**src/rtl/irq_sequencer_pkg.sv**
```systemverilog
// rtl/irq_sequencer_pkg.sv - shared state encoding, vector table and stack constants for irq_sequencer
package irq_sequencer_pkg;

  typedef enum logic [3:0] {
    IDLE,
    PUSH_PC,
    PUSH_SR,
    FETCH_VEC,
    ENTER,
    ISR,
    POP_SR,
    POP_PC,
    EXIT
  } state_e;

  localparam logic [15:0] VEC_SLOT_0 = 16'hFFF0;
  localparam logic [15:0] VEC_SLOT_1 = 16'hFFF2;
  localparam logic [15:0] VEC_SLOT_2 = 16'hFFFA;
  localparam logic [15:0] VEC_SLOT_3 = 16'hFFFC;

  localparam logic [15:0] STACK_STEP  = 16'd2;
  localparam logic [15:0] STACK_FRAME = STACK_STEP + STACK_STEP;

  function automatic logic is_mem_state(input state_e s);
    return (s == PUSH_PC) || (s == PUSH_SR) || (s == FETCH_VEC) ||
           (s == POP_SR) || (s == POP_PC);
  endfunction

endpackage

```
**src/rtl/irq_mem_timer.sv**
```systemverilog
// rtl/irq_mem_timer.sv - counts consecutive memory wait cycles and flags when the wait limit is reached
module irq_mem_timer #(
  parameter int LIMIT = 16,
  parameter bit EN    = 1'b1
) (
  input  logic clk,
  input  logic reset,
  input  logic run,
  output logic expired
);

  localparam int CW = $clog2(LIMIT + 1);

  logic [CW-1:0] count_q, count_d;

  always_comb begin
    count_d = run ? count_q + CW'(1) : '0;
  end

  always_ff @(posedge clk) begin
    if (reset) begin
      count_q <= '0;
    end else begin
      count_q <= count_d;
    end
  end

  // Fires on the LIMIT-th consecutive cycle spent waiting.
  assign expired = EN && run && (count_q == CW'(LIMIT - 1));

endmodule

```
**src/rtl/irq_sequencer.sv**
```systemverilog
// rtl/irq_sequencer.sv - interrupt entry/return sequencer: stacks PC/SR, fetches vector, restores on RETI
// Optional MEM_TIMEOUT_EN: abort a memory wait after MEM_TIMEOUT cycles and pulse ERR
module irq_sequencer #(
  parameter int GIE_BIT     = 3,
  parameter int MEM_TIMEOUT = 16
) (
  input  logic        CLK,
  input  logic        RESET,
  input  logic        REQ,
  input  logic [15:0] ADDRInt,
  input  logic        INSTR_DONE,
  input  logic        RETI_EXEC,
  input  logic [15:0] PC_IN,
  input  logic [15:0] SR_IN,
  input  logic [15:0] SP_IN,
  input  logic [15:0] MEM_RDATA,
  input  logic        MEM_READY,
  output logic [15:0] MEM_ADDR,
  output logic [15:0] MEM_WDATA,
  output logic        MEM_RE,
  output logic        MEM_WE,
  output logic [15:0] PC_OUT,
  output logic [15:0] SR_OUT,
  output logic [15:0] SP_OUT,
  output logic        PC_LOAD,
  output logic        SR_LOAD,
  output logic        SP_LOAD,
  output logic        STALL,
  output logic        RTI,
  output logic        ISR_ACT,
  output logic        ERR
);
  import irq_sequencer_pkg::*;

  localparam logic [15:0] GIE_MASK = 16'(1) << GIE_BIT;
`ifdef MEM_TIMEOUT_EN
  localparam bit TIMEOUT_EN = 1'b1;
`else
  localparam bit TIMEOUT_EN = 1'b0;
`endif

  state_e      state_q, state_d;
  logic [15:0] vec_q, vec_d, pc_q, pc_d, sr_q, sr_d, sp_q, sp_d;
  logic [15:0] mem_addr_q, mem_addr_d, mem_wdata_q, mem_wdata_d;
  logic [15:0] pc_out_q, pc_out_d, sr_out_q, sr_out_d, sp_out_q, sp_out_d;
  logic        mem_re_q, mem_re_d, mem_we_q, mem_we_d, load_q, load_d;
  logic        stall_q, stall_d, rti_q, rti_d, isr_act_q, isr_act_d, err_q, err_d;
  logic        wait_run, timeout;

  assign wait_run = is_mem_state(state_q) && !MEM_READY;

  irq_mem_timer #(.LIMIT(MEM_TIMEOUT), .EN(TIMEOUT_EN)) u_mem_timer (
    .clk    (CLK),
    .reset  (RESET),
    .run    (wait_run),
    .expired(timeout)
  );

  always_comb begin
    state_d = state_q;
    vec_d   = vec_q;
    pc_d    = pc_q;
    sr_d    = sr_q;
    sp_d    = sp_q;
    case (state_q)
      IDLE: if (REQ && SR_IN[GIE_BIT] && INSTR_DONE) begin
        state_d = PUSH_PC;
        vec_d   = ADDRInt;
        pc_d    = PC_IN;
        sr_d    = SR_IN;
        sp_d    = SP_IN;
      end
      PUSH_PC:   if (MEM_READY) state_d = PUSH_SR;
      PUSH_SR:   if (MEM_READY) state_d = FETCH_VEC;
      FETCH_VEC: if (MEM_READY) begin
        vec_d   = MEM_RDATA;
        state_d = ENTER;
      end
      ENTER:     state_d = ISR;
      ISR:       if (RETI_EXEC) begin
        sp_d    = SP_IN;
        state_d = POP_SR;
      end
      POP_SR:    if (MEM_READY) begin
        sr_d    = MEM_RDATA;
        state_d = POP_PC;
      end
      POP_PC:    if (MEM_READY) begin
        pc_d    = MEM_RDATA;
        state_d = EXIT;
      end
      default:   state_d = IDLE;
    endcase
    if (timeout) state_d = IDLE;
  end

  // Outputs are decoded from the next state so they line up with the state register.
  always_comb begin
    mem_addr_d  = '0;
    mem_wdata_d = '0;
    mem_re_d    = 1'b0;
    mem_we_d    = 1'b0;
    pc_out_d    = '0;
    sr_out_d    = '0;
    sp_out_d    = '0;
    load_d      = 1'b0;
    rti_d       = 1'b0;
    err_d       = timeout;
    stall_d     = !((state_d == IDLE) || (state_d == ISR));
    isr_act_d   = (state_d == ISR);
    case (state_d)
      PUSH_PC: begin
        mem_we_d    = 1'b1;
        mem_addr_d  = sp_d - STACK_STEP;
        mem_wdata_d = pc_d;
      end
      PUSH_SR: begin
        mem_we_d    = 1'b1;
        mem_addr_d  = sp_d - STACK_FRAME;
        mem_wdata_d = sr_d;
      end
      FETCH_VEC: begin
        mem_re_d   = 1'b1;
        mem_addr_d = vec_d;
      end
      ENTER: begin
        pc_out_d = vec_d;
        sr_out_d = sr_d & ~GIE_MASK;
        sp_out_d = sp_d - STACK_FRAME;
        load_d   = 1'b1;
      end
      POP_SR: begin
        mem_re_d   = 1'b1;
        mem_addr_d = sp_d;
      end
      POP_PC: begin
        mem_re_d   = 1'b1;
        mem_addr_d = sp_d + STACK_STEP;
      end
      EXIT: begin
        pc_out_d = pc_d;
        sr_out_d = sr_d;
        sp_out_d = sp_d + STACK_FRAME;
        load_d   = 1'b1;
        rti_d    = 1'b1;
      end
      default: ;
    endcase
  end

  always_ff @(posedge CLK) begin
    if (RESET) begin
      state_q     <= IDLE;
      vec_q       <= '0;
      pc_q        <= '0;
      sr_q        <= '0;
      sp_q        <= '0;
      mem_addr_q  <= '0;
      mem_wdata_q <= '0;
      mem_re_q    <= 1'b0;
      mem_we_q    <= 1'b0;
      pc_out_q    <= '0;
      sr_out_q    <= '0;
      sp_out_q    <= '0;
      load_q      <= 1'b0;
      stall_q     <= 1'b0;
      rti_q       <= 1'b0;
      isr_act_q   <= 1'b0;
      err_q       <= 1'b0;
    end else begin
      state_q     <= state_d;
      vec_q       <= vec_d;
      pc_q        <= pc_d;
      sr_q        <= sr_d;
      sp_q        <= sp_d;
      mem_addr_q  <= mem_addr_d;
      mem_wdata_q <= mem_wdata_d;
      mem_re_q    <= mem_re_d;
      mem_we_q    <= mem_we_d;
      pc_out_q    <= pc_out_d;
      sr_out_q    <= sr_out_d;
      sp_out_q    <= sp_out_d;
      load_q      <= load_d;
      stall_q     <= stall_d;
      rti_q       <= rti_d;
      isr_act_q   <= isr_act_d;
      err_q       <= err_d;
    end
  end

  assign MEM_ADDR  = mem_addr_q;
  assign MEM_WDATA = mem_wdata_q;
  assign MEM_RE    = mem_re_q;
  assign MEM_WE    = mem_we_q;
  assign PC_OUT    = pc_out_q;
  assign SR_OUT    = sr_out_q;
  assign SP_OUT    = sp_out_q;
  assign PC_LOAD   = load_q;
  assign SR_LOAD   = load_q;
  assign SP_LOAD   = load_q;
  assign STALL     = stall_q;
  assign RTI       = rti_q;
  assign ISR_ACT   = isr_act_q;
  assign ERR       = err_q;

endmodule

```
**config.mk**
```make
export PLATFORM = asap7
export DESIGN_NAME = irq_sequencer
export DESIGN_NICKNAME = d
export VERILOG_FILES = /design/src/rtl/irq_sequencer_pkg.sv /design/src/rtl/irq_mem_timer.sv /design/src/rtl/irq_sequencer.sv
export SDC_FILE = /design/constraint.sdc
export NUM_CORES = 1
export LEC_CHECK = 0
export ABC_AREA = 1
export BUFFER_PORTS_ARGS = -buffer_cell BUFx2_ASAP7_75t_R
export CAP_MARGIN = 10
export CORE_UTILIZATION = 63
export CORNER = BC
export CTS_BUF_LIST = BUFx8_ASAP7_75t_R
export DETAILED_ROUTE_END_ITERATION = 10
export PLACE_DENSITY_LB_ADDON = 0.12
export SLEW_MARGIN = 30
export SYNTH_ARGS = -nofsm -noshare
export SYNTH_HDL_FRONTEND = slang
export SYNTH_SLANG_ARGS = --single-unit
```
**constraint.sdc**
```tcl
# times in ps, capacitances in fF
create_clock -name CLK -period 855 [get_ports CLK]
set_clock_uncertainty 10 [all_clocks]
set_input_delay 171 -clock CLK [delete_from_list [all_inputs] [get_ports CLK]]
set_output_delay 171 -clock CLK [all_outputs]
set_load 5 [all_outputs]
```
**asap7_excerpts/config.mk**
```make
# Excerpt of asap7/config.mk
# The design's config.mk overrides what is set with ?=.
export DONT_USE_CELLS          = *x1p*_ASAP7* *xp*_ASAP7*
export DONT_USE_CELLS          += SDF* ICG*
export MIN_ROUTING_LAYER       ?= M2
export MIN_CLK_ROUTING_LAYER   ?= M4
export MAX_ROUTING_LAYER       ?= M7
```
**asap7_excerpts/tech.lef**
```lef
# Excerpt of asap7/lef/asap7_tech_1x_201209.lef
LAYER M1
  TYPE ROUTING ;
  DIRECTION VERTICAL ;
  PITCH 0.036 ;
  WIDTH 0.018 ;
END M1
LAYER M2
  TYPE ROUTING ;
  DIRECTION HORIZONTAL ;
  WIDTH 0.018 ;
  PITCH 0.045 0.036 ;
END M2
LAYER M3
  TYPE ROUTING ;
  DIRECTION VERTICAL ;
  PITCH 0.036 ;
  WIDTH 0.018 ;
END M3
LAYER M4
  TYPE ROUTING ;
  DIRECTION HORIZONTAL ;
  PITCH 0.048 ;
  WIDTH 0.024 ;
END M4
LAYER M5
  TYPE ROUTING ;
  DIRECTION VERTICAL ;
  PITCH 0.048 ;
  WIDTH 0.024 ;
END M5
LAYER M6
  TYPE ROUTING ;
  DIRECTION HORIZONTAL ;
  PITCH 0.064 ;
  WIDTH 0.032 ;
END M6
LAYER M7
  TYPE ROUTING ;
  DIRECTION VERTICAL ;
  PITCH 0.064 ;
  WIDTH 0.032 ;
  TYPE ROUTING ;
  DIRECTION VERTICAL ;
END M7
# Excerpt of asap7/lef/asap7sc7p5t_28_R_1x_220121a.lef
SITE asap7sc7p5t
  CLASS CORE ;
  SIZE 0.054 BY 0.270 ;
END asap7sc7p5t
```
**asap7_excerpts/setRC.tcl**
```tcl
# Excerpt of asap7/setRC.tcl
# Resistance in kohm and capacitance in fF, per um of wire. Final timing uses extracted values instead.
set_layer_rc -layer M2 -resistance 4.62311E-02 -capacitance 1.84542E-01
set_layer_rc -layer M3 -resistance 3.63251E-02 -capacitance 1.53955E-01
set_layer_rc -layer M4 -resistance 2.03083E-02 -capacitance 1.89434E-01
set_layer_rc -layer M5 -resistance 1.93005E-02 -capacitance 1.71593E-01
set_layer_rc -layer M6 -resistance 1.18619E-02 -capacitance 1.76146E-01
set_layer_rc -layer M7 -resistance 1.25311E-02 -capacitance 1.47030E-01
set_wire_rc -signal -resistance 3.23151E-02 -capacitance 1.73323E-01
set_wire_rc -clock -resistance 5.13971E-02 -capacitance 1.44549E-01
```
**asap7_excerpts/cells.lib**
```liberty
/* Excerpt of the cell library that the flow read, with its values unchanged. Cells: for some kinds
   of gate, the type with the most total area after synthesis of the first run. It also covers part
   of the worst setup path after synthesis of the first run. Some of that path's arcs have their
   delay table, with only the index points near the path's slews and loads. Of an arc's conditions,
   only those that set its delay on the path are kept. Units and nominal conditions, the same in
   each file, are given once. Other cells, attributes and tables are omitted. */
/* asap7/lib/NLDM/asap7sc7p5t_AO_RVT_FF_nldm_211120.lib.gz */
library (asap7sc7p5t_AO_RVT_FF_nldm_211120) {
  delay_model : table_lookup;
  capacitive_load_unit (1,ff);
  leakage_power_unit : "1pW";
  time_unit : "1ps";
  voltage_unit : "1V";
  input_threshold_pct_fall : 50;
  input_threshold_pct_rise : 50;
  nom_temperature : 0;
  nom_voltage : 0.77;
  output_threshold_pct_fall : 50;
  output_threshold_pct_rise : 50;
  slew_lower_threshold_pct_fall : 10;
  slew_lower_threshold_pct_rise : 10;
  slew_upper_threshold_pct_fall : 90;
  slew_upper_threshold_pct_rise : 90;
  operating_conditions (PVT_0P77V_0C) {
    process : 1;
    temperature : 0;
    voltage : 0.77;
  }
  lu_table_template (delay_template_7x7_x1) {
    variable_1 : input_net_transition;
    variable_2 : total_output_net_capacitance;
  }
  cell (AOI21x1_ASAP7_75t_R) {
    area : 0.11664;
    leakage_power () {
      value : 80.7926;
    }
    pin (Y) {
      direction : output;
      function : "(!A1 * !B) + (!A2 * !B)";
      timing () {
        related_pin : "A2";
        timing_sense : negative_unate;
        timing_type : combinational;
        cell_rise (delay_template_7x7_x1) {
          index_1 ("10, 20, 40");
          index_2 ("0.36, 0.72, 1.44, 2.88");
          values ( \
            "7.76555, 8.77546, 10.6628, 14.3608", \
            "9.39493, 10.5845, 12.7651, 16.7629", \
            "11.7534, 13.1869, 15.8286, 20.4805" \
          );
        }
      }
    }
    pin (A1) {
      direction : input;
      capacitance : 1.23979;
    }
    pin (A2) {
      direction : input;
      capacitance : 1.08977;
    }
    pin (B) {
      direction : input;
      capacitance : 1.24162;
    }
  }
}
/* asap7/lib/NLDM/asap7sc7p5t_OA_RVT_FF_nldm_211120.lib.gz */
library (asap7sc7p5t_OA_RVT_FF_nldm_211120) {
  lu_table_template (delay_template_7x7_x1) {
    variable_1 : input_net_transition;
    variable_2 : total_output_net_capacitance;
  }
  cell (OAI21x1_ASAP7_75t_R) {
    area : 0.11664;
    pin (Y) {
      direction : output;
      function : "(!A1 * !A2) + (!B)";
      timing () {
        related_pin : "A2";
        timing_sense : negative_unate;
        timing_type : combinational;
        cell_fall (delay_template_7x7_x1) {
          index_1 ("10, 20");
          index_2 ("1.44, 2.88");
          values ( \
            "8.62288, 11.5487", \
            "10.1542, 13.3661" \
          );
        }
      }
    }
    pin (A1) {
      direction : input;
      capacitance : 1.23921;
    }
    pin (A2) {
      direction : input;
      capacitance : 1.07892;
    }
    pin (B) {
      direction : input;
      capacitance : 1.37889;
    }
  }
}
/* asap7/lib/NLDM/asap7sc7p5t_SIMPLE_RVT_FF_nldm_211120.lib.gz */
library (asap7sc7p5t_SIMPLE_RVT_FF_nldm_250407) {
  lu_table_template (delay_template_7x7) {
    variable_1 : input_net_transition;
    variable_2 : total_output_net_capacitance;
  }
  cell (AND2x2_ASAP7_75t_R) {
    area : 0.08748;
    cell_leakage_power : 91.3895;
    leakage_power () {
      value : 91.3895;
    }
    pin (Y) {
      direction : output;
      function : "(A * B)";
    }
    pin (A) {
      direction : input;
      capacitance : 0.565527;
    }
    pin (B) {
      direction : input;
      capacitance : 0.577011;
    }
  }
  cell (FAx1_ASAP7_75t_R) {
    area : 0.20412;
    pin (CON) {
      direction : output;
      function : "(!A * !B) + (!A * !CI) + (!B * !CI)";
      timing () {
        related_pin : "A";
        timing_sense : negative_unate;
        timing_type : combinational;
        when : "(!B * CI)";
        cell_fall (delay_template_7x7) {
          index_1 ("20, 40");
          index_2 ("2.88, 5.76, 11.52");
          values ( \
            "23.3177, 35.0709, 58.4742", \
            "27.0434, 39.0475, 62.503" \
          );
        }
      }
    }
    pin (SN) {
      direction : output;
      function : "(A * B * !CI) + (A * !B * CI) + (!A * B * CI) + (!A * !B * !CI)";
    }
    pin (A) {
      direction : input;
      capacitance : 2.04328;
    }
    pin (B) {
      direction : input;
      capacitance : 2.24198;
    }
    pin (CI) {
      direction : input;
      capacitance : 1.65129;
    }
  }
  cell (NAND2x2_ASAP7_75t_R) {
    area : 0.1458;
    pin (Y) {
      direction : output;
      function : "(!A) + (!B)";
      timing () {
        related_pin : "A";
        timing_sense : negative_unate;
        timing_type : combinational;
        cell_fall (delay_template_7x7) {
          index_1 ("10, 20, 40");
          index_2 ("1.44, 2.88, 5.76, 11.52");
          values ( \
            "6.47203, 8.15721, 11.1602, 17.0432", \
            "7.55502, 9.50071, 12.9205, 19.0294", \
            "8.84472, 11.3247, 15.4334, 22.4071" \
          );
        }
      }
    }
    pin (A) {
      direction : input;
      capacitance : 2.09909;
    }
    pin (B) {
      direction : input;
      capacitance : 2.22176;
    }
  }
  cell (NOR2x1_ASAP7_75t_R) {
    area : 0.08748;
    pin (Y) {
      direction : output;
      function : "(!A * !B)";
      timing () {
        related_pin : "B";
        timing_sense : negative_unate;
        timing_type : combinational;
        cell_fall (delay_template_7x7) {
          index_1 ("5, 10, 20");
          index_2 ("5.76, 11.52, 23.04");
          values ( \
            "17.8188, 31.1867, 57.8425", \
            "19.3799, 32.7821, 59.4597", \
            "22.5113, 35.9617, 62.696" \
          );
        }
      }
    }
    pin (A) {
      direction : input;
      capacitance : 1.08944;
    }
    pin (B) {
      direction : input;
      capacitance : 1.10419;
    }
  }
}
/* asap7/lib/NLDM/asap7sc7p5t_SEQ_RVT_FF_nldm_220123.lib */
library (asap7sc7p5t_SEQ_RVT_FF_nldm_220123) {
  cell (DFFHQNx1_ASAP7_75t_R) {
    area : 0.2916;
    leakage_power () {
      value : 150.698;
    }
    pin (QN) {
      direction : output;
      function : "IQN";
    }
    pin (CLK) {
      direction : input;
      capacitance : 0.52201;
    }
    pin (D) {
      direction : input;
      capacitance : 0.62135;
    }
    ff (IQN,IQNN) {
      clocked_on : "CLK";
      next_state : "!D";
    }
  }
}
```
======== Yosys cells after proc, flatten, opt, wreduce, memory -nomap -nowiden ========
Cells that the tools add are included.
storage, ports and cells
  bits in registers ....................... 154
  input port bits ......................... 86
  output and inout bits ................... 89
  logic and storage cells ................. 73
cells by class
  add/subtract/negate cells ............... 4
  equal/unequal tests ..................... 15
  multiplexer cells ....................... 29
  reductions and logical operators ........ 9
operators with widths
  operator               count
  $pmux 16 s2            8
  $mux 16                8
  $pmux 16 s5            1
  $eq 4x3->1 const B     8
  $pmux 4 s8             1
  $mux 4                 7
  $add 16x2->16 const B  1
  $add 16x3->16 const B  1
  $eq 4x2->1 const B     4
  $sub 16x2->16 const B  1
  $sub 16x3->16 const B  1
  $eq 4x1->1 const B     2
  $logic_not 4->1        2
  $eq 4x4->1 const B     1
  $mux 1                 4
  $reduce_or 2->1        2
  $reduce_or 3->1        1
  $logic_and 1x1->1      2
  $logic_not 1->1        1
  $logic_or 1x1->1       1

======== Logic depth before layout (Yosys ltp) ========
Gate-level depths: netlist of the first run.
  depth after elaboration ................. 7
  mapped depth ............................ 18
  gate-level depth less buffers ........... 16

======== By module ========
Synthesis of the first run repeated with hierarchy kept, for this count alone.
second synthesis, totals
  cells, all modules ...................... 1,099
  area total of the unflattened synthesis .. 131.614 um^2
modules (own cells, without submodules)
  module         instances  cells an instance  area each (um^2)  seq. area each (um^2)
  irq_sequencer  1          1,097              131.497           44.906
  irq_mem_timer  1          2                  0.117             0.000

======== Worst setup path before layout of the first run ========
No wires, ideal clock.
  path kind ............................... in2reg
  start point ............................. in SR_IN[3]
  end point ............................... reg mem_addr_q[9], in the netlist MEM_ADDR[9]
  setup time .............................. 14.6 ps
  arrival ................................. 438.1 ps
  data required time ...................... 830.4 ps
  path slack .............................. 392.3 ps
  stages .................................. 16
  path buffers ............................ 1
  cells stage by stage .................... NAND2x1 > NOR2x1 > NAND2x2 > NAND2x2 > BUFx6f > NAND2x1 > OAI21x1 > INVx1 > FAx1 > NAND3x1 > NAND2x1 > INVx1 > OAI21x1 > AOI21x1 > OAI21x1 > AOI21x1
on the way
  longest elaborated chain between the ends .. 6
  elaborated cells between the ends (all ways) .. 17
  classes of those cells .................. 3 x add/sub; 5 x eq/ne; 7 x mux; 2 x reduce/logical
ends and longest elaborated chain
  item                                              RTL line              source
  start, declared                                   irq_sequencer.sv:14   input logic [15:0] SR_IN,
  $logic_and 1x1->1 * (2 in series)                 irq_sequencer.sv:66   IDLE: if (REQ && SR_IN[GIE_BIT] && INSTR_DONE) begin
  $mux 16 / $mux 4 (equally long branches)          irq_sequencer.sv:66
  $pmux 16 s2 / $pmux 4 s8 (equally long branches)  irq_sequencer.sv:65   case (state_q)
  $add 16x2->16 (tied with other cells)             irq_sequencer.sv:138  mem_addr_d = sp_d + STACK_STEP;
  $pmux 16 s5 *                                     irq_sequencer.sv:111  case (state_d)
  end signal, assigned                              irq_sequencer.sv:176  mem_addr_q <= mem_addr_d;
  end, declared                                     irq_sequencer.sv:44   logic [15:0] mem_addr_q, mem_addr_d, mem_wdata_q, mem_wdata_d;
Mark *: on every way between the ends. The rest lies on a longest branch, timed or not.
A chain may end at the register's enable or synchronous reset.

======== Worst setup path after layout of the first run ========
  start point ............................. in SR_IN[3]
  end point ............................... reg mem_addr_q[12], in the netlist MEM_ADDR[12]
Same word-level chain as after synthesis.

======== Cells and area after synthesis of the first run, for the excerpt's cell types ========
cells by type
  cell              count  total area (um^2)
  DFFHQNx1          153    44.615
  AOI21x1           88     10.264
  AND2x2            114    9.973
  NOR2x1            86     7.523
  OAI21x1           43     5.016
  NAND2x2           13     1.895
  FAx1              1      0.204
  other types (29)  582    50.418
  total             1,080  129.908

======== Worst setup path after synthesis of the first run, arc by arc ========
No wires, ideal clock.
start of the path
  path kind ............................... in2reg
  input arrival ........................... 171.0 ps
arc by arc
  cell     arc     edge in and out  input transition (ps)  load capacitance (fF)  arc delay (ps)  output arrival (ps)
  NAND2x1  A->Y    fall->rise       0.0                    1.10                   7.2             178.2
  NOR2x1   B->Y    rise->fall       10.9                   7.20                   23.0            201.2
  NAND2x2  A->Y    fall->rise       39.6                   8.27                   28.5            229.7
  NAND2x2  A->Y    rise->fall       35.7                   5.65                   14.7            244.5
  BUFx6f   A->Y    fall->fall       21.8                   11.08                  21.0            265.5
  NAND2x1  B->Y    fall->rise       13.2                   1.38                   10.6            276.1
  OAI21x1  B->Y    rise->fall       12.6                   4.22                   15.8            291.9
  INVx1    A->Y    fall->rise       23.7                   4.38                   21.2            313.1
  FAx1     A->CON  rise->fall       30.4                   3.55                   28.0            341.1
  NAND3x1  C->Y    fall->rise       47.5                   2.32                   28.7            369.8
  NAND2x1  B->Y    rise->fall       31.6                   2.92                   16.0            385.8
  INVx1    A->Y    fall->rise       21.2                   1.08                   10.3            396.1
  OAI21x1  A2->Y   rise->fall       12.3                   2.17                   10.5            406.6
  AOI21x1  A2->Y   fall->rise       15.1                   1.38                   11.6            418.2
  OAI21x1  B->Y    rise->fall       21.3                   1.09                   10.9            429.1
  AOI21x1  A2->Y   fall->rise       13.0                   0.62                   9.0             438.1
at the end point
  arrival ................................. 438.1 ps
  data required time ...................... 830.4 ps
  path slack .............................. 392.3 ps

==> results.py, run 1 <==
metrics = {
    "detailed_routing": {
        "drt-total-wl_um": 2930,
        "wire_per_inst_um": 2.20,
        "vias": 9737,
        "drt_iter0_drc": 187,
        "antenna_left": 0,
        "drc": 0,
        "firstDrtPassIters": 4,
        "vias_per_cell": 7.29,
    },
    "min_path": {
        "worstHoldPathType": "reg -> reg",
        "min_to": "SP_OUT[0]",
        "hp-start": "sp_q[0]",
        "hold_depth": 2,
    },
    "grt": {
        "gr-usage-all-layers_pct": 13.5,
        "grt_max_degree": 54,
        "grt_first_pass_wirelength_um": 4560,
        "grt_pass1_vias": 8873,
        "grt_remaining_overflow": 0,
    },
    "setup_path": {
        "worstPathCellList": "BUFx2, NAND2x1, NOR2x1, NAND2x2, NAND2x1, OR4x1, NOR2x2, NOR2x1, AO21x1, AOI21x1",
        "critPathArrivalTime_ps": 581,
        "path_class": "in -> reg",
        "path_buf_inv": 1,
        "crit_family": "simple AND/OR/NAND/NOR gates",
        "start_kind": "input pin",
        "critPathSlowestCell": "NAND2x2",
        "r2r_end": "MEM_ADDR[12]",
        "reg2reg_slack_ps": 376,
        "r2r_cells": 10,
        "cp_data_required_time_ps": 879,
        "worstPathMaxFanout": 27,
        "worstReg2RegStart": "state_q[1]",
        "max_stage_delay_ps": 75,
        "crit_path_end_kind": "flop",
    },
    "timing": {
        "whs_ps": 39.1,
        "max_clock_freq_mhz": 1800,
        "maxSlewHeadroom_pct": 43.6,
        "report.final.slew_viol_count": 0,
        "tightest_slew_ps": 181,
        "finalHoldViolations": 0,
        "tns_ps": 0,
        "setup_viol": 0,
        "min_period_ps": 557,
        "fin_crit_sh_pct": 65.1,
        "rsz0062_at_grt": "false",
    },
    "yosys": {
        "synth_comb_area_leader": "simple AND/OR/NAND/NOR gates",
        "synth-simple-area-share_pct": 28.9,
        "synth_cells": 1080,
        "synthesis.nets": 1167,
        "ys_seq_area_share_pct": 34.3,
        "syn_area_sq_um": 130,
        "synth_cell_types": 36,
        "synth_warnings": 1,
        "yosys.area_share.adder_pct": 0.157,
        "synth_compound_gate_area_share_pct": 24.1,
        "synth_seq_cells": 153,
        "syn_area_per_cell_sq_um": 0.120,
        "synth-xor-area-share_pct": 2.10,
    },
    "placed_design": {
        "globalplace.congestion": 0.597,
        "hpwl_um": 2260,
        "io_buffers": 173,
        "dp_cells": 1303,
    },
    "flow_run": {
        "cap_violations": 0,
    },
    "layout": {
        "layout_common_cells": "INVx1, BUFx2, DFFHQNx1",
        "regArea_sq_um": 44.6,
        "finalNonFillerCells": 1335,
        "multiInputGateArea_sq_um": 71.9,
        "drive_above_1_share_pct": 31.4,
        "layout.nets": 1305,
        "num-fill-cells": 1124,
        "area_growth_pct": 13.6,
        "n_antenna_cell": 0,
        "layout_commonest_cell": "INVx1",
    },
    "die": {
        "start_util_pct": 64.7,
        "core_sq_um": 201,
        "dieArea_sq_um": 268,
        "die_w_um": 16.4,
        "row_count": 52,
        "io_pins": 175,
        "die_h_um": 16.4,
    },
    "clock_tree": {
        "clkLatencyLatePin_ps": 51,
        "post-cts-setup-buffer-count": 0,
        "clock_path_buffers": 2,
        "cts_made_buffers": 17,
        "cts_tree": "done",
        "clock-sinks": 153,
        "htreeDepth": 4,
        "cts-resized-gates": 0,
        "cts_root_buffer": "BUFx8",
        "hold_buffers": 0,
        "clkSlewWorstSetupHoldPaths_ps": 15,
    },
    "pwr": {
        "p_leak_nw": 93.4,
        "peakVddDrop_v": 0.00161,
        "power.density_nw_per_um2": 4560,
    },
    "outcome": {
        "status": "completed",
    },
}
## registers in the layout, indices dropped and copies added, names as in the netlist, 4 cells and up
name       count
sr_q          16
state_q        4
sp_q          16
pc_q          16
vec_q         16
PC_OUT        16
MEM_WDATA     16
SP_OUT        16
SR_OUT        16
MEM_ADDR      16
## synth_stat cells (all sizes together)
library cell	n	area share (%)
NAND2	117	8.5
AOI221	5	0.79
AO22	4	0.40
NAND3	25	3.2
AND2	115	7.8
AO221	29	3.3
DFFHQN	153	34
AOI211	3	0.40
INV	196	6.7
AND3	27	1.8
AOI21	88	7.9
BUF	56	3.7
OAI21	43	3.9
AO32	37	3.3
OA21	17	1.3
AND4	3	0.24
AO21	38	2.6
TIELO	1	0.034
OA211	1	0.090
XOR2	17	2.1
NOR2	96	6.9
OR4	5	0.39
OR2	1	0.067
AOI22	2	0.22
FA	1	0.16
## layer usage
| metal | up-vias | GRT usage [%] | wire (um) |
|---|---|---|---|
| M3 | 785 | 25.8 | 1350 |
| M5 | 0 | 3.39 | 94 |
| M2 | 5078 | 32.8 | 1080 |
| M6 | 0 | 0 | 0 |
| M7 | - | 0 | 0 |
| M4 | 117 | 4.00 | 414 |
| M1 | 3757 | - | - |
## worst max path at each step
stage	start	endpoint	slack, ps	depth (start not counted)
6_report	SR_IN[3]	MEM_ADDR[12]	298	10
3_3_place_gp	SR_IN[3]	MEM_ADDR[14]	270	10
3_5_place_dp	SR_IN[3]	MEM_ADDR[12]	265	10
5_1_grt	SR_IN[3]	MEM_ADDR[14]	281	10
4_1_cts	SR_IN[3]	MEM_ADDR[12]	311	10
2_1_floorplan	SR_IN[3]	MEM_ADDR[9]	392	16
## report_power, final
group | internal, W | leakage, nW | switching [W]
clock | 0.000113 | 4.27 | 0.000131
sequential | 0.000278 | 25.2 | 0.00000306
combinational | 0.0000544 | 63.9 | 0.0000926
total | 0.000445 | 93.4 | 0.000227
## worst reg2reg max path, delay by kind of cell (launching register included)
| kind | cells | stage delay [ps] |
|---|---|---|
| buf+inv | 1 | 19 |
| simple gates | 7 | 270 |
| flops | 1 | 66 |
| compound gates | 2 | 99 |
## cells by family (layout without fill, tap and decap cells)
logic type	Yosys count	count (layout)
compound gates	267	267
xor+xnor	17	17
fa+ha+maj	1	1
buf+inv	252	403
flops	153	153
other cells	1	1
simple gates	389	389
## final cells by class
cell class	instances	share of cell area [%]
Inverter	196	5.88
Clock buffer	18	2.13
Tap cell	104	2.05
Multi-Input combinational cell	674	48.7
Clock inverter	14	2.31
Timing Repair Buffer	175	8.66
Sequential cell	153	30.2
Tie cell	1	0.0296
## per-stage QoR
| stage | area (sq um) | total power, W | setup WS (ps) | util [%] |
|---|---|---|---|---|
| detailed placement | 141 | 0.000436 | 265 | 70.2 |
| CTS | 148 | 0.000672 | 311 | 73.5 |
| global route | 148 | 0.000686 | 281 | 73.5 |
| finish | 148 | 0.000672 | 298 | 73.5 |
| global placement | 141 | 0.000436 | 270 | 70.2 |
| floorplan | 130 | 0.000415 | 392 | - |
Power figures use the tool's default switching activity.
==> inputs of run 2 (changes only) <==
ABC_AREA = 0   (was 1)
CORE_UTILIZATION = 58   (was 63)
clock period = 520 ps   (was 855 ps; I/O delays follow)
==> results.py, run 2 <==
metrics = {
    "placed_design": {
        "dp_cells": 1185,
        "io_buffers": 173,
        "hpwl_um": 2160,
        "globalplace.congestion": 0.616,
        "dpl_cell_area_sq_um": 134,
    },
    "timing": {
        "maxSlewHeadroom_pct": 47.5,
        "max_clock_freq_mhz": 2340,
        "whs_ps": 36.1,
        "setup_viol": 0,
        "tightest_slew_ps": 168,
        "report.final.slew_viol_count": 0,
        "min_period_ps": 427,
        "finalHoldViolations": 0,
        "rsz0062_at_grt": "false",
        "tns_ps": 0,
        "fin_crit_sh_pct": 82.2,
    },
    "setup_path": {
        "critPathSlowestCell": "DFFHQNx1",
        "worstPathCellList": "INVx2, AND5x2, OR3x1, NAND2x1, INVx1, FAx1, INVx1, AO221x1, OA21x2, AOI211x1, OR3x1, AND3x1, OA31x2",
        "cp_data_required_time_ps": 551,
        "start_kind": "flop",
        "max_stage_delay_ps": 73,
        "critPathArrivalTime_ps": 458,
        "crit_path_end_kind": "flop",
        "path_class": "reg -> reg",
        "worstPathMaxFanout": 30,
    },
    "yosys": {
        "yosys.cell_count.top_type": "DFFHQNx1",
        "synth_cells": 965,
        "syn_area_sq_um": 123,
        "synth_area_leader_cell": "DFFHQNx1",
        "synth_comb_area_leader": "simple AND/OR/NAND/NOR gates",
        "synth-xor-area-share_pct": 4.21,
        "syn_area_per_cell_sq_um": 0.127,
        "synthTopCellsByArea": "DFFHQNx1, AND2x2, AO221x1, NOR2x1, INVx1",
        "ys_seq_area_share_pct": 36.3,
        "synthesis.nets": 1052,
        "synthTopCellsByCount": "DFFHQNx1, AND2x2, INVx1",
        "synth_warnings": 1,
        "synthDominantCellAreaShare_pct": 36.3,
        "synth-simple-area-share_pct": 25.5,
        "synth_cell_types": 45,
        "ys_async_sr_fraction_pct": 0,
        "synth_compound_gate_area_share_pct": 25.0,
        "yosys.area_share.adder_pct": 0.166,
        "synth_seq_cells": 153,
        "synthFlopType": "DFFHQNx1",
    },
    "layout": {
        "area_growth_pct": 13.7,
        "num-fill-cells": 1147,
        "layout_commonest_cell": "BUFx2",
        "finalNonFillerCells": 1217,
        "n_antenna_cell": 0,
        "layout.nets": 1185,
        "final_area_sq_um": 140,
        "layout_common_cells": "BUFx2, DFFHQNx1, AND2x2",
        "drive_above_1_share_pct": 42.1,
    },
    "detailed_routing": {
        "vias_per_cell": 7.75,
        "antenna_left": 0,
        "routed-wl-m3_um": 1270,
        "wire_per_inst_um": 2.37,
        "dr_wl_m4_um": 389,
        "wl_m2_um": 1120,
        "drt-total-wl_um": 2880,
        "dr.max_layer_used": "M5",
        "drt_iter0_drc": 290,
        "vias": 9429,
        "drc": 0,
        "firstDrtPassIters": 4,
    },
    "grt": {
        "grt_remaining_overflow": 0,
        "grt_max_degree": 84,
        "grt_pass1_vias": 8206,
        "gr-usage-all-layers_pct": 12.4,
        "grt_first_pass_wirelength_um": 4380,
    },
    "die": {
        "io_pins": 175,
        "start_util_pct": 59.2,
        "row_count": 53,
        "die_h_um": 16.6,
        "dieArea_sq_um": 274,
        "die_w_um": 16.6,
        "core_sq_um": 208,
    },
    "clock_tree": {
        "clock-sinks": 153,
        "cts_made_buffers": 17,
        "cts_root_buffer": "BUFx8",
        "clkLatencyLatePin_ps": 51,
        "clock_path_buffers": 2,
        "cts_tree": "done",
        "htreeDepth": 4,
        "cts-resized-gates": 0,
        "post-cts-setup-buffer-count": 0,
        "clkSlewWorstSetupHoldPaths_ps": 15,
        "hold_buffers": 0,
    },
    "outcome": {
        "status": "completed",
    },
    "flow_run": {
        "cap_violations": 0,
    },
    "pwr": {
        "peakVddDrop_v": 0.00252,
        "power.total_w": 0.00107,
        "power.density_nw_per_um2": 7650,
        "p_leak_nw": 93.5,
    },
    "min_path": {
        "worstHoldPathType": "reg -> reg",
    },
}
==> run 2: final timing paths <==
path / cells after the start / endpoint / start / slack [ps]
worst min register to register: 2 / vec_q[7] / vec_q[7] / 36
worst max-delay path: 13 / MEM_ADDR[15] / state_q[2] / 93
worst min-delay path: 2 / vec_q[7] / vec_q[7] / 36
worst max register to register: 13 / MEM_ADDR[15] / state_q[2] / 93
==> run 2: kinds of logic after synthesis <==
| logic type | after synthesis |
|---|---|
| AO/OA/AOI/OAI | 249 |
| XOR/XNOR | 32 |
| buffers and inverters | 187 |
| AND/OR/NAND/NOR | 342 |
| other | 1 |
| flip-flops | 153 |
| adder cells (fa/ha/maj) | 1 |
==> run 2: through the flow <==
step / util [%] / setup WS [ps]
after global routing: 67.3 / 82.7
after CTS: 67.3 / 98.3
after global placement: 64.4 / 83.3
final: 67.3 / 92.8
after detailed placement: 64.4 / 75.3
after floorplan: - / 80.2
==> run 2: routing by layer <==
| metal | track usage [%] | vias to the layer above |
|---|---|---|
| M2 | 31.5 | 4950 |
| M1 | - | 3578 |
| M5 | 3.22 | 0 |
| M7 | 0 | - |
| M4 | 3.71 | 114 |
| M3 | 22.3 | 787 |
| M6 | 0 | 0 |
==> run 2: final cells by class <==
type / instances / area (sq um) / share of cell area (%)
flip-flops and latches: 153 / 44.6 / 31.9
inverters: 120 / 5.32 / 3.80
clock buffers: 18 / 3.15 / 2.25
clock inverters: 14 / 2.86 / 2.04
multi-input cells: 624 / 67.5 / 48.2
repair buffers: 181 / 13.4 / 9.55
well taps: 106 / 3.09 / 2.21
tie cells: 1 / 0.0437 / 0.0313
==> run 2: critical path: cells and delay by family (launching register included) <==
kind,cells,cell delay [ps]
AND/OR/NAND/NOR,5,151
buffers and inverters,3,63
AO/OA/AOI/OAI,4,78
adder cells (fa/ha/maj),1,37
flip-flops,1,73
==> run 2: report_power, final <==
part           internal (W)  total, W  switching, W
sequential         0.000458  0.000463    0.00000505
combinational     0.0000963  0.000206      0.000110
clock              0.000185  0.000401      0.000216
total              0.000739   0.00107      0.000331
==> inputs of run 3 (changes only) <==
ABC_AREA = 1   (was 0)
CORE_UTILIZATION = 53   (was 58)
clock period = 372 ps   (was 520 ps; I/O delays follow)
==> results.py, run 3 (synthesized netlist as in run 1, its figures left out) <==
metrics = {
    "outcome": {
        "status": "completed",
    },
    "placed_design": {
        "hpwl_um": 2340,
        "dpl_cell_area_sq_um": 145,
        "post-place-ws_ps": 8.51,
        "globalplace.congestion": 0.579,
        "io_buffers": 173,
    },
    "setup_path": {
        "critPathArrivalTime_ps": 387,
        "r2r_end": "MEM_ADDR[15]",
        "start_kind": "flop",
        "crit_path_end_kind": "flop",
        "r2r_cells": 16,
        "path_class": "reg -> reg",
        "cp_data_required_time_ps": 398,
        "worstReg2RegStart": "state_q[3]",
        "worstPathMaxFanout": 29,
        "reg2reg_slack_ps": 11,
    },
    "die": {
        "row_count": 57,
        "start_util_pct": 54.1,
        "io_pins": 175,
        "die_h_um": 17.7,
        "dieArea_sq_um": 312,
        "core_sq_um": 240,
        "die_w_um": 17.7,
    },
    "layout": {
        "layout_commonest_cell": "INVx1",
        "layout.nets": 1340,
        "final_util_pct": 62.8,
        "area_growth_pct": 16.1,
        "layout_common_cells": "INVx1, BUFx2, DFFHQNx1",
        "n_antenna_cell": 0,
        "drive_above_1_share_pct": 33.2,
        "num-fill-cells": 1351,
        "final_area_sq_um": 151,
    },
    "min_path": {
        "worstHoldPathType": "in -> reg",
        "hold_depth": 2,
        "min_to": "PC_OUT[14]",
        "hp-start": "MEM_RDATA[14]",
    },
    "timing": {
        "setup_ws_ps": 11.2,
        "whs_ps": 27.3,
        "setup_viol": 0,
        "finalHoldViolations": 0,
        "maxSlewHeadroom_pct": 59.1,
        "rsz0062_at_grt": "false",
        "tightest_slew_ps": 131,
        "report.final.slew_viol_count": 0,
        "min_period_ps": 361,
        "tns_ps": 0,
        "fin_crit_sh_pct": 97.0,
        "max_clock_freq_mhz": 2770,
    },
    "clock_tree": {
        "htreeDepth": 4,
        "clock_path_buffers": 2,
        "cts_made_buffers": 17,
        "hold_buffers": 0,
        "cts_root_buffer": "BUFx8",
        "clkSlewWorstSetupHoldPaths_ps": 17,
        "clock-sinks": 153,
        "clkLatencyLatePin_ps": 51,
        "cts_tree": "done",
    },
    "flow_run": {
        "cap_violations": 0,
    },
    "pwr": {
        "peakVddDrop_v": 0.00465,
        "p_leak_nw": 97.6,
        "power.density_nw_per_um2": 10200,
    },
    "grt": {
        "grt_remaining_overflow": 0,
        "grt_pass1_vias": 8839,
        "grt_first_pass_wirelength_um": 4610,
        "gr-usage-all-layers_pct": 11.9,
        "grt_max_degree": 54,
    },
    "detailed_routing": {
        "wire_per_inst_um": 2.18,
        "vias": 9628,
        "drt_iter0_drc": 220,
        "dr_wl_m4_um": 312,
        "routed-wl-m3_um": 1350,
        "firstDrtPassIters": 4,
        "drt-total-wl_um": 3010,
        "wl_m2_um": 1230,
        "antenna_left": 0,
        "vias_per_cell": 6.98,
        "drc": 0,
    },
}
## run 3: cell types whose count changed in the layout (fill, tap and decap cells not counted), sizes merged, moves of 23 or more
cell	change
BUF	+28
AND2	-25
AOI21	+76
XNOR2	-31
NAND3	+25
NAND2	+88
AOI22	-23
INV	+75
OA21	-23
OAI21	+35
## run 3: worst max path at each step
stage,slack [ps],to,cells past startpoint,startpoint
2_1_floorplan,6,MEM_ADDR[9],16,SR_IN[3]
3_3_place_gp,13,SP_OUT[12],16,RETI_EXEC
3_5_place_dp,9,SP_OUT[12],16,RETI_EXEC
4_1_cts,12,SP_OUT[15],14,state_q[3]
5_1_grt,1,MEM_ADDR[15],16,state_q[1]
6_report,11,MEM_ADDR[15],16,state_q[3]
## run 3: through the flow
| step | total power [W] | std cells |
|---|---|---|
| 2_1_floorplan | 0.000953 | 1080 |
| 3_3_place_gp | 0.00101 | 1348 |
| 3_5_place_dp | 0.00101 | 1348 |
| 4_1_cts | 0.00154 | 1380 |
| 5_1_grt | 0.00158 | 1380 |
| 6_report | 0.00154 | 1380 |
## run 3: area by class of cell
type	instances	area [sq um]	area share (%)
tie cells	1	0.0437	0.0290
clock buffers	17	2.97	1.97
inverters	196	8.68	5.75
repair buffers	210	16.2	10.7
multi-input cells	674	71.8	47.6
well taps	114	3.32	2.20
clock inverters	15	3.18	2.11
flip-flops and latches	153	44.6	29.6
## run 3: power breakdown
part           internal, W  switching, W
clock network     0.000246      0.000304
registers         0.000640    0.00000669
logic             0.000132      0.000213
total              0.00102      0.000524
## run 3: timing repair
action | CTS | global route
endpoints found under the hold margin | 0 | 0
resized for setup | 0 | 1
setup buffers | 0 | 0
setup endpoints to repair | 0 | 3
## run 3: worst max-delay path, stage by stage (launching register included)
cell      delay (ps)
DFFHQNx2          55
INVx4             10
NOR2x2            24
AND3x1            27
BUFx3             19
NOR2x1            11
BUFx6f            19
AOI21x1           22
NOR2x1            24
AND2x2            25
INVx1              8
OAI21x1           15
AOI21x1           15
INVx1              9
NAND2x1            9
NAND2x1            8
AOI21x1            9
## run 3: per-layer routing
metal / vias up / global-route usage [%] / part of all wire (%)
M1: 3828 / - / -
M2: 5099 / 30.3 / 41
M3: 591 / 21.8 / 45
M4: 108 / 3.07 / 10
M5: 2 / 3.45 / 3.7
M6: 0 / 0 / 0
M7: - / 0 / 0
